$ cat src/rtl/bsg_fifo_1r1w_small_multi.sv
// ---------------------------------------------------------------------------
// bsg_fifo_1r1w_small_multi
//
// Purpose:
//   chan_p independent FIFO queues of els_p entries each, kept in one shared
//   register file with one write port and one asynchronous read port. A
//   single enqueue port and a single dequeue port are each steered by a
//   channel index. This is typically used as virtual-channel buffering in
//   front of arbiters and NoC links. The depth els_p does not have to be a
//   power of two. Each channel reports its occupancy. A sticky flag records
//   any protocol violation.
//
// Ports:
//   clk_i          in   1            clock
//   reset_n_i      in   1            asynchronous active-low reset
//   v_i            in   1            enqueue valid
//   enq_chan_i     in   cw           enqueue channel index
//   data_i         in   width_p      enqueue data
//   ready_param_o  out  chan_p       per-channel not-full
//   v_o            out  chan_p       per-channel not-empty
//   deq_chan_i     in   cw           dequeue / read channel index
//   data_o         out  width_p      head of channel deq_chan_i (async read)
//   yumi_i         in   1            dequeue head of channel deq_chan_i
//   count_o        out  chan_p*nw    occupancy, channel c at [c*nw +: nw]
//   err_o          out  1            sticky protocol error
//
// Parameters:
//   width_p             data width in bits (>=1); the integrator must set it
//   els_p               entries per channel (>=2, any integer); must be set
//   chan_p              number of channels (>=1)
//   ready_THEN_valid_p  0 = valid-and-ready enqueue, 1 = ready-then-valid
// ---------------------------------------------------------------------------
module bsg_fifo_1r1w_small_multi #(
    parameter int width_p            = 8,
    parameter int els_p              = 4,
    parameter int chan_p             = 1,
    parameter int ready_THEN_valid_p = 0,
    localparam int cw = (chan_p > 1) ? $clog2(chan_p) : 1,
    localparam int nw = $clog2(els_p + 1)
) (
    input  logic                 clk_i,
    input  logic                 reset_n_i,
    input  logic                 v_i,
    input  logic [cw-1:0]        enq_chan_i,
    input  logic [width_p-1:0]   data_i,
    output logic [chan_p-1:0]    ready_param_o,
    output logic [chan_p-1:0]    v_o,
    input  logic [cw-1:0]        deq_chan_i,
    output logic [width_p-1:0]   data_o,
    input  logic                 yumi_i,
    output logic [chan_p*nw-1:0] count_o,
    output logic                 err_o
);

    localparam int pw    = (els_p > 1) ? $clog2(els_p) : 1;
    localparam int depth = chan_p * els_p;
    localparam int aw    = (depth > 1) ? $clog2(depth) : 1;

    // Per-channel pointer and occupancy state. The storage array is
    // deliberately not reset.
    logic [pw-1:0]      wptr_r  [chan_p];
    logic [pw-1:0]      rptr_r  [chan_p];
    logic [nw-1:0]      count_r [chan_p];
    logic [pw-1:0]      wptr_n  [chan_p];
    logic [pw-1:0]      rptr_n  [chan_p];
    logic [nw-1:0]      count_n [chan_p];
    logic               err_r;
    logic               err_n;
    logic [width_p-1:0] mem [depth];

    // Channel index validation and the indices clamped into range.
    logic          enq_idx_ok;
    logic          deq_idx_ok;
    logic [cw-1:0] enq_sel;
    logic [cw-1:0] deq_sel;
    logic          enq_ready;
    logic          deq_valid;
    logic          enq;
    logic          deq;
    logic          err_now;
    logic [aw-1:0] wr_addr;
    logic [aw-1:0] rd_addr;

    // When chan_p is not a power of two, the index field can name a channel
    // that does not exist. Out-of-range indices are clamped to channel 0.
    // This keeps every array access legal. Any operation that uses such an
    // index is suppressed and flagged as an error.
    always_comb begin
        enq_idx_ok = (int'(enq_chan_i) < chan_p);
        deq_idx_ok = (int'(deq_chan_i) < chan_p);
        enq_sel    = enq_idx_ok ? enq_chan_i : '0;
        deq_sel    = deq_idx_ok ? deq_chan_i : '0;
    end

    // Status flags depend only on the registered counts. There is no
    // combinational path from v_i or yumi_i to these outputs.
    always_comb begin
        ready_param_o = '0;
        v_o           = '0;
        count_o       = '0;
        for (int c = 0; c < chan_p; c++) begin
            ready_param_o[c]     = (count_r[c] != nw'(els_p));
            v_o[c]               = (count_r[c] != '0);
            count_o[c*nw +: nw]  = count_r[c];
        end
    end

    // Transfer qualification. In both modes a write into a full channel
    // never happens. In ready-then-valid mode such an attempt is a protocol
    // error. In valid-and-ready mode it is simply not accepted.
    always_comb begin
        enq_ready = enq_idx_ok & ready_param_o[enq_sel];
        deq_valid = deq_idx_ok & v_o[deq_sel];
        enq       = v_i & enq_ready;
        deq       = yumi_i & deq_valid;
        err_now   = (yumi_i & ~deq_valid)
                  | ((ready_THEN_valid_p != 0) & v_i & ~enq_ready)
                  | (v_i & ~enq_idx_ok);
        err_n     = err_r | err_now;
    end

    // Flat storage addresses: channel base plus the per-channel pointer.
    always_comb begin
        wr_addr = aw'(int'(enq_sel) * els_p + int'(wptr_r[enq_sel]));
        rd_addr = aw'(int'(deq_sel) * els_p + int'(rptr_r[deq_sel]));
    end

    // Next-state pointers and counts. Pointers wrap at els_p-1 rather than
    // at a power of two. A channel that sees an enqueue and a dequeue in the
    // same cycle keeps its count.
    always_comb begin
        for (int c = 0; c < chan_p; c++) begin
            wptr_n[c]  = wptr_r[c];
            rptr_n[c]  = rptr_r[c];
            count_n[c] = count_r[c];
        end
        if (enq) begin
            wptr_n[enq_sel] = (wptr_r[enq_sel] == pw'(els_p - 1))
                            ? '0 : wptr_r[enq_sel] + pw'(1);
        end
        if (deq) begin
            rptr_n[deq_sel] = (rptr_r[deq_sel] == pw'(els_p - 1))
                            ? '0 : rptr_r[deq_sel] + pw'(1);
        end
        for (int c = 0; c < chan_p; c++) begin
            case ({enq && (enq_sel == cw'(c)), deq && (deq_sel == cw'(c))})
                2'b10:   count_n[c] = count_r[c] + nw'(1);
                2'b01:   count_n[c] = count_r[c] - nw'(1);
                default: count_n[c] = count_r[c];
            endcase
        end
    end

    // State registers. An asynchronous reset drops all queued data at once.
    always_ff @(posedge clk_i or negedge reset_n_i) begin
        if (!reset_n_i) begin
            for (int c = 0; c < chan_p; c++) begin
                wptr_r[c]  <= '0;
                rptr_r[c]  <= '0;
                count_r[c] <= '0;
            end
            err_r <= 1'b0;
        end else begin
            for (int c = 0; c < chan_p; c++) begin
                wptr_r[c]  <= wptr_n[c];
                rptr_r[c]  <= rptr_n[c];
                count_r[c] <= count_n[c];
            end
            err_r <= err_n;
        end
    end

    // Storage write. The read port is asynchronous and sees the new word
    // only after the edge. A same-cycle enqueue therefore never bypasses to
    // data_o.
    always_ff @(posedge clk_i) begin
        if (enq) begin
            mem[wr_addr] <= data_i;
        end
    end

    assign data_o = mem[rd_addr];
    assign err_o  = err_r;

endmodule

$ cat config.mk
export PLATFORM = ihp-sg13g2
export DESIGN_NAME = bsg_fifo_1r1w_small_multi
export DESIGN_NICKNAME = d
export VERILOG_FILES = /design/src/rtl/bsg_fifo_1r1w_small_multi.sv
export SDC_FILE = /design/constraint.sdc
export NUM_CORES = 1
export LEC_CHECK = 0
export BUFFER_PORTS_ARGS = -buffer_cell sg13g2_buf_2
export CAP_MARGIN = 20
export CORE_MARGIN = 22
export CORE_UTILIZATION = 60
export DETAILED_ROUTE_END_ITERATION = 7
export PLACE_DENSITY = 0.91
export SLEW_MARGIN = 20
export SYNTH_ARGS = -nofsm -noshare
export SYNTH_HDL_FRONTEND = slang
export SYNTH_SLANG_ARGS = --single-unit
$ cat constraint.sdc
create_clock -name clk_i -period 1.6 [get_ports clk_i]
set_input_delay 0.24 -clock clk_i [delete_from_list [all_inputs] [get_ports clk_i]]
set_output_delay 0.24 -clock clk_i [all_outputs]
set_load 0.01 [all_outputs]
Word level (Yosys, flattened, before mapping)
Memories as Yosys holds them, arrays and structs flattened.
Index checks and enable logic that the tools add are counted.
{"block": "word_totals", "inputBits": 14, "memories": 1, "latchBits": 0, "ramBits": 32, "register_bits": 8, "wordCells": 57, "romBits": 0}
{"memory": "mem", "words": 4, "width": 8, "read_ports": 1, "rd_ports_with_merged_regs": 0, "wr": 1, "line_no": "69", "rtl": "logic [width_p-1:0] mem [depth];"}
{"block": "op_classes", "n_shift": 0, "mul": 0, "reduce_logical": 6, "magnitude_cmp": 6, "addsub": 6, "div_mod_pow": 0, "bitwise_logic": 12, "eq_ne": 5, "muxes": 17}
{"cell": "two-way mux 2 bit", "n": 8}
{"cell": "AND 1 bit", "n": 6}
{"cell": "equality test 2 bit, second input constant", "n": 3}
{"cell": "two-way mux 1 bit", "n": 6}
{"cell": "case mux 3 bit (2 select lines)", "n": 1}
{"cell": "adder 1 x 2 -> 2 bit, first input constant", "n": 2}
{"cell": "adder 2 x 1 -> 2 bit, second input constant", "n": 2}
{"cell": "bitwise mux 2 bit", "n": 2}
{"cell": "logical AND 1 bit", "n": 4}
{"cell": "less-than comparator 1 bit, second input constant", "n": 4}
{"cell": "NOT 1 bit", "n": 4}
{"cell": "adder 3 x 1 -> 3 bit, second input constant", "n": 1}
{"cell": "inequality test 3 bit, second input constant", "n": 1}
{"cell": "nonzero test 3 bit", "n": 1}
{"cell": "subtractor 3 x 1 -> 3 bit, second input constant", "n": 1}
{"cell": "equality test 2 x 1 -> 1 bit, second input constant", "n": 1}
{"cell": ">= comparator 1 bit, second input constant", "n": 2}
{"cell": "bitwise OR 1 bit", "n": 2}
{"cell": "nonzero test 2 bit", "n": 1}

Depth between registers and ports, before layout
Gate-level depths: netlist of the first run.
{"block": "depth", "depth_word": 9, "depth_mapped": 6}

Least setup slack after synthesis of the first run
Ideal clock, no wire load.
{"block": "synth_path", "path_kind": "input-to-reg", "start": "input enq_chan_i", "end": "memory mem[3][0]", "stages": 5, "setup_slack_ps": 601, "setup_time_ps": 122, "t_arrival_ps": 877, "cell_sequence": "nand2b_2 > a21oi_2 > and3_1 > buf_8 > mux2_1"}
{"block": "synth_between", "elab_chain_len": 5, "elab_cells_between_ends": 9, "classes_between": "add/sub: 1; order compare: 2; mux: 4; bitwise: 2"}
{"element": "start, declared", "line_no": "44", "rtl": "input logic [cw-1:0] enq_chan_i,"}
{"element": "less-than comparator 1 bit", "line_no": "89", "rtl": "enq_idx_ok = (int'(enq_chan_i) < chan_p);"}
{"element": "two-way mux 1 bit / AND 1 bit (equally long branches)", "line_no": "91, 112"}
{"element": "less-than comparator 1 bit (implied by the code) / AND 1 bit (equally long branches)", "line_no": "124, 114"}
{"element": "two-way mux 2 bit (implied by the code) / two-way mux 1 bit (equally long branches)", "line_no": "124, 177"}
{"element": "adder 1 x 2 -> 2 bit / two-way mux 1 bit (equally long branches)", "line_no": "124, 178"}
{"element": "end, declared", "line_no": "69"}
Several ways; a longest one is shown, not always the timed one.

Worst setup path after layout of the first run
{"block": "layout_path", "start": "register rptr_r[0] in the netlist's numbering", "end": "output data_o[7]"}
{"block": "layout_between", "elab_chain_len": 3}
{"element": "start, declared", "line_no": "62", "rtl": "logic [pw-1:0] rptr_r [chan_p];"}
{"element": "start signal, assigned by index", "line_no": "166", "rtl": "rptr_r[c] <= rptr_n[c];"}
{"element": "two-way mux 2 bit (implied by the code)", "line_no": "125", "rtl": "rd_addr = aw'(int'(deq_sel) * els_p + int'(rptr_r[deq_sel]));"}
{"element": "adder 1 x 2 -> 2 bit", "line_no": "125"}
{"element": "memory read (4 x 8 bit)"}
{"element": "end, declared", "line_no": "49", "rtl": "output logic [width_p-1:0] data_o,"}
Every way passes these cells.

==> results of run 1 <==
==> power groups by stage <==
stage | Combinational (uW) | Sequential (uW) | Clock [uW]
6_report | 1060 | 2210 | 411
5_1_grt | 1140 | 2250 | 455
4_1_cts | 1080 | 2220 | 419
3_5_place_dp | 1070 | 2240 | 0
3_3_place_gp | 1040 | 2200 | 0
2_1_floorplan | 804 | 2140 | 0
==> worst paths after layout <==
| check | from | to | cells after the start |
|---|---|---|---|
| setup reg to reg | count_o[0] | mem[3][3] | 4 |
| max in group asynchronous | reset_n_i | wptr_r[1] | 1 |
| hold / removal | yumi_i | err_o | 3 |
| min in group asynchronous | reset_n_i | count_o[0] | 1 |
| setup / recovery | rptr_r[0] | data_o[7] | 3 |
| hold reg to reg | rptr_r[1] | rptr_r[1] | 1 |
==> critical path, cell delays in order (launching register included) <==
cell and delay, ns:
dfrbpq_1 0.36, buf_4 0.22, mux4_1 0.24, buf_2 0.09
==> stage by stage <==
stage / total power, uW / instance area, sq um
global route: 3840 / 3970
global placement: 3240 / 3840
floorplan: 2940 / 3610
CTS: 3720 / 3970
finish: 3690 / 3970
detailed placement: 3310 / 3840
==> cells by family after synthesis <==
kind of cell,Yosys count
flip-flops,40
XOR/XNOR,4
buffers and inverters,7
AO/OA/AOI/OAI,8
multiplexers,42
AND/OR/NAND/NOR,28
other,1
==> cell usage in the layout, fill, tap and decap left out <==
master | netlist | final
a21oi_1 | 4 | 4
a21oi_2 | 1 | 1
and2_1 | 1 | 1
and3_1 | 1 | 1
and4_1 | 1 | 1
buf_1 | 1 | 8
buf_2 | 1 | 27
buf_4 | 2 | 10
dfrbpq_1 | 40 | 40
inv_1 | 1 | 1
mux2_1 | 34 | 34
mux4_1 | 8 | 8
nand2_1 | 6 | 6
nand2_2 | 1 | 1
nand2b_1 | 1 | 1
nand2b_2 | 1 | 1
nand3_1 | 1 | 1
nand3b_1 | 3 | 3
nor2_1 | 4 | 4
nor2_2 | 1 | 1
nor2b_1 | 3 | 3
nor3_1 | 4 | 4
o21ai_1 | 3 | 3
tiehi | 1 | 32
xnor2_1 | 2 | 2
xor2_1 | 2 | 2
==> sequential cells by signal (all words and copies together) (netlist names) <==
signal / cells
rptr_r: 2
mem: 32
count_o: 3
err_o: 1
wptr_r: 2
==> layer usage <==
| layer | vias up | global-route usage | wire, um |
|---|---|---|---|
| Metal3 | 17 | 0.0779 | 2170 |
| Metal1 | 623 | - | - |
| Metal4 | 0 | 0.00169 | 97 |
| Metal5 | - | 0 | 0 |
| Metal2 | 516 | 0.155 | 3200 |
==> area by class of cell <==
type,count,area [sq um]
flip-flops and latches,40,1960
fillers,220,1410
multi-input cells,82,1320
repair buffers,36,318
tie cells,32,232
clock buffers,9,131
inverters,1,5.44
==> flow_summary.toml, run 1 <==
[synth]
synth_top_area_share = 0.578
ys_seq_area_frac = 0.578
netlist_area_sq_um = 3390
ys_ff_latch = 40
synth_common_cells = "dfrbpq_1, mux2_1, mux4_1"
synth_top_area_cell = "dfrbpq_1"
synth-warning-count = 1
synthXorXnorAreaFrac = 0.0171
synth-simple-area-share = 0.0782
synth_comb_area_leader = "multiplexers"
syn_inst = 130
synth_top_flop_cell = "dfrbpq_1"
synth-compound-area-share = 0.0230
synth.area.top_cells = "dfrbpq_1, mux2_1, mux4_1"
synth_most_common_cell = "dfrbpq_1"
avgSynthCellArea_sq_um = 26.1
synth.area.mux_share = 0.272
synth_cell_types = 27

[sta]
max_freq_ghz = 0.734
rsz0062_at_grt = "no"
fin_crit_sh = 0.851
setup-tns-final_ns = 0
period_needed_ns = 1.36
worst_slack_ns = 0.238
finClkSkew_ns = 0.00286
whs_ns = 0.200
setup_viol = 0
timing.slew.headroom = 0.886
worst_slew_pin_slew_ns = 0.286
maxSlewViolCount = 0
hold_violations = 0
drv_fanout = 0

[clocking]
cts-root-buf = "buf_4"
insertion_delay_ns = 0.22
cts_setup_buffers = 0
clk_pin_slew_ns = 0.04
cts_made_buffers = 9
cts_max_level = 3
clockBufferDepth = 2
cts.sinks = 40
cts_tree = "built"
cts-hold-fix-buffers = 0
post_cts_resized = 0

[placed_design]
io_buffer_count = 27
hpwl_um = 4360
gp_congestion = 0.539
place_ws_ns = 0.351
place_inst = 191

[finish]
fin_util = 0.738
layout.cells.non_filler = 200
drive_gt1_frac = 0.205
area_delta_synth_final_pct = 17.1
nets = 216
n_antenna_cell = 0

[floorplanning]
fp.coreArea_sq_um = 5380
dieWidth_um = 119
rows = 19
die_y_um = 119
taps = 0
pin_count = 28
die-area_sq_um = 14200
start_util = 0.630

[power]
intPower_uw = 2880
cellPowerDensity_nw_per_um2 = 929
power.leakage_uw = 0.114
p_switching_uw = 811
pwr-share-seq = 0.601
p_clk_frac = 0.111
combPwrFrac = 0.288
switching_share = 0.220
vdd_drop_max_uv = 6060

[detailed_routing]
routed-via-count = 1156
drt-initial-drc-count = 82
ant_nets = 0
drc_errors = 0
viasPerCell = 5.78
wl_per_cell_um = 27.3
drt_first_pass_iters = 4
wl_um = 5470

[grt]
grt_pass1_wl_um = 8570
grt_remaining_overflow = 0
grt_use_total = 0.0562
antenna_found_initial = 0
grt_pass1_vias = 1235
grt_max_degree = 9

[critical_path]
worstSetupEndpointType = "primary output"
arrival_ns = 1.12
cp_max_fo = 7
worstSetupPathType = "flip-flop to primary output"
start_kind = "flip-flop"
rrSetupSlack_ns = 0.54
worstPathRequired_ns = 1.36

[status]
outcome = "completed"

[hold_path]
hold_path.class = "input pin to flip-flop"

[flow_run]
cap_violations = 0
No activity file was read; power rests on OpenSTA's default activity.
==> run 2: changes to the inputs <==
Settings changed: PLACE_DENSITY 0.91 to 0.86.
==> run 2 against run 1 <==
First-iteration DRC count increased by 21%. Routed wire length decreased by 1.8%. Critical path type unchanged. Global-route usage increased by 0.15 points. Fmax increased by 0.43%. Sequential share of layout area unchanged. Utilization unchanged. Register-to-register slack about the same.
==> flow_summary.toml, run 2 (same netlist as run 1, synthesis figures left out) <==
[status]
outcome = "completed"

[placed_design]
io_buffer_count = 27
gp_congestion = 0.494
hpwl_um = 4190
place_inst = 191
place_ws_ns = 0.338
placed_area_sq_um = 3840

[clocking]
clockBufferDepth = 2
cts_setup_buffers = 0
cts_max_level = 3
cts_tree = "built"
post_cts_resized = 0
cts-hold-fix-buffers = 0
cts.sinks = 40
cts_made_buffers = 9
insertion_delay_ns = 0.22
clk_pin_slew_ns = 0.04
cts-root-buf = "buf_4"

[floorplanning]
die-area_sq_um = 14200
start_util = 0.630
pin_count = 28
taps = 0
die_y_um = 119
dieWidth_um = 119
rows = 19
fp.coreArea_sq_um = 5380

[critical_path]
worstSetupPathType = "flip-flop to primary output"
reg2reg_to = "mem[3][4]"
r2r_cells = 4
worstSetupEndpointType = "primary output"
arrival_ns = 1.12
rrSetupSlack_ns = 0.53
r2r-start = "count_o[0]"
start_kind = "flip-flop"
cp_max_fo = 6
worstPathRequired_ns = 1.36

[sta]
fin_crit_sh = 0.848
worst_slack_ns = 0.244
timing.slew.headroom = 0.893
max_freq_ghz = 0.737
hold_violations = 0
worst_slew_pin_slew_ns = 0.267
rsz0062_at_grt = "no"
finClkSkew_ns = 0.00320
whs_ns = 0.199
period_needed_ns = 1.36
setup-tns-final_ns = 0
setup_viol = 0
drv_fanout = 0
maxSlewViolCount = 0

[finish]
nets = 216
largest_reg_flops = 32
final_cell_mix = "dfrbpq_1, mux2_1, tiehi"
final_area_sq_um = 3970
final_common_cell = "dfrbpq_1"
largest_register = "mem"
area_delta_synth_final_pct = 17.1
layout.cells.non_filler = 200
n_antenna_cell = 0
drive_gt1_frac = 0.205

[detailed_routing]
wl_per_cell_um = 26.8
drc_errors = 0
wl_um = 5370
top_layer = "Metal4"
routedLengthmetal2_um = 3080
viasPerCell = 5.84
ant_nets = 0
drt_first_pass_iters = 4
wl_metal4_um = 134
routed-via-count = 1167
drt-initial-drc-count = 99
wl_metal3_um = 2160

[grt]
antenna_found_initial = 0
grt_remaining_overflow = 0
grt_use_total = 0.0576
grt_pass1_vias = 1323
grt_max_degree = 9
grt_pass1_wl_um = 8570

[hold_path]
hold_path.class = "input pin to flip-flop"
min_to = "err_o"
holdPathStages = 3
hp-start = "yumi_i"

[flow_run]
cap_violations = 0

[power]
power.leakage_uw = 0.118
vdd_drop_max_uv = 5790
cellPowerDensity_nw_per_um2 = 928
[run 2: cell type report]
class	count	area (sq um)
multi-input cells	82	1320
flip-flops and latches	40	1960
clock buffers	9	131
fillers	209	1410
repair buffers	36	318
inverters	1	5.44
tie cells	32	232
[run 2: power by group]
group | internal (uW) | switching (uW) | total, uW
Clock | 206 | 208 | 414
Sequential | 2000 | 217 | 2220
Combinational | 670 | 382 | 1050
Total | 2870 | 807 | 3680
[run 2: worst max path at each step]
stage	start	endpoint	slack [ns]
floorplan	enq_chan_i	mem[3][0]	0.60
global placement	enq_chan_i	mem[3][6]	0.40
detailed placement	enq_chan_i	mem[3][4]	0.34
CTS	rptr_r[0]	data_o[6]	0.23
global route	rptr_r[0]	data_o[2]	0.18
finish	rptr_r[0]	data_o[2]	0.24
[run 2: metrics by stage]
step           power [uW]  utilization
2_1_floorplan        2940            -
3_3_place_gp         3250        0.714
3_5_place_dp         3300        0.714
4_1_cts              3720        0.738
5_1_grt              3850        0.738
6_report             3680        0.738
[run 2: per-layer routing]
layer,track usage,vias to the layer above
Metal2,0.154,531
Metal3,0.0827,14
Metal4,0.00371,0
Metal1,-,622
Metal5,0,-
[run 2: worst max-delay path, stage by stage, from the launching register on]
cell,delay (ns)
dfrbpq_1,0.35
buf_4,0.22
mux4_1,0.24
buf_2,0.09
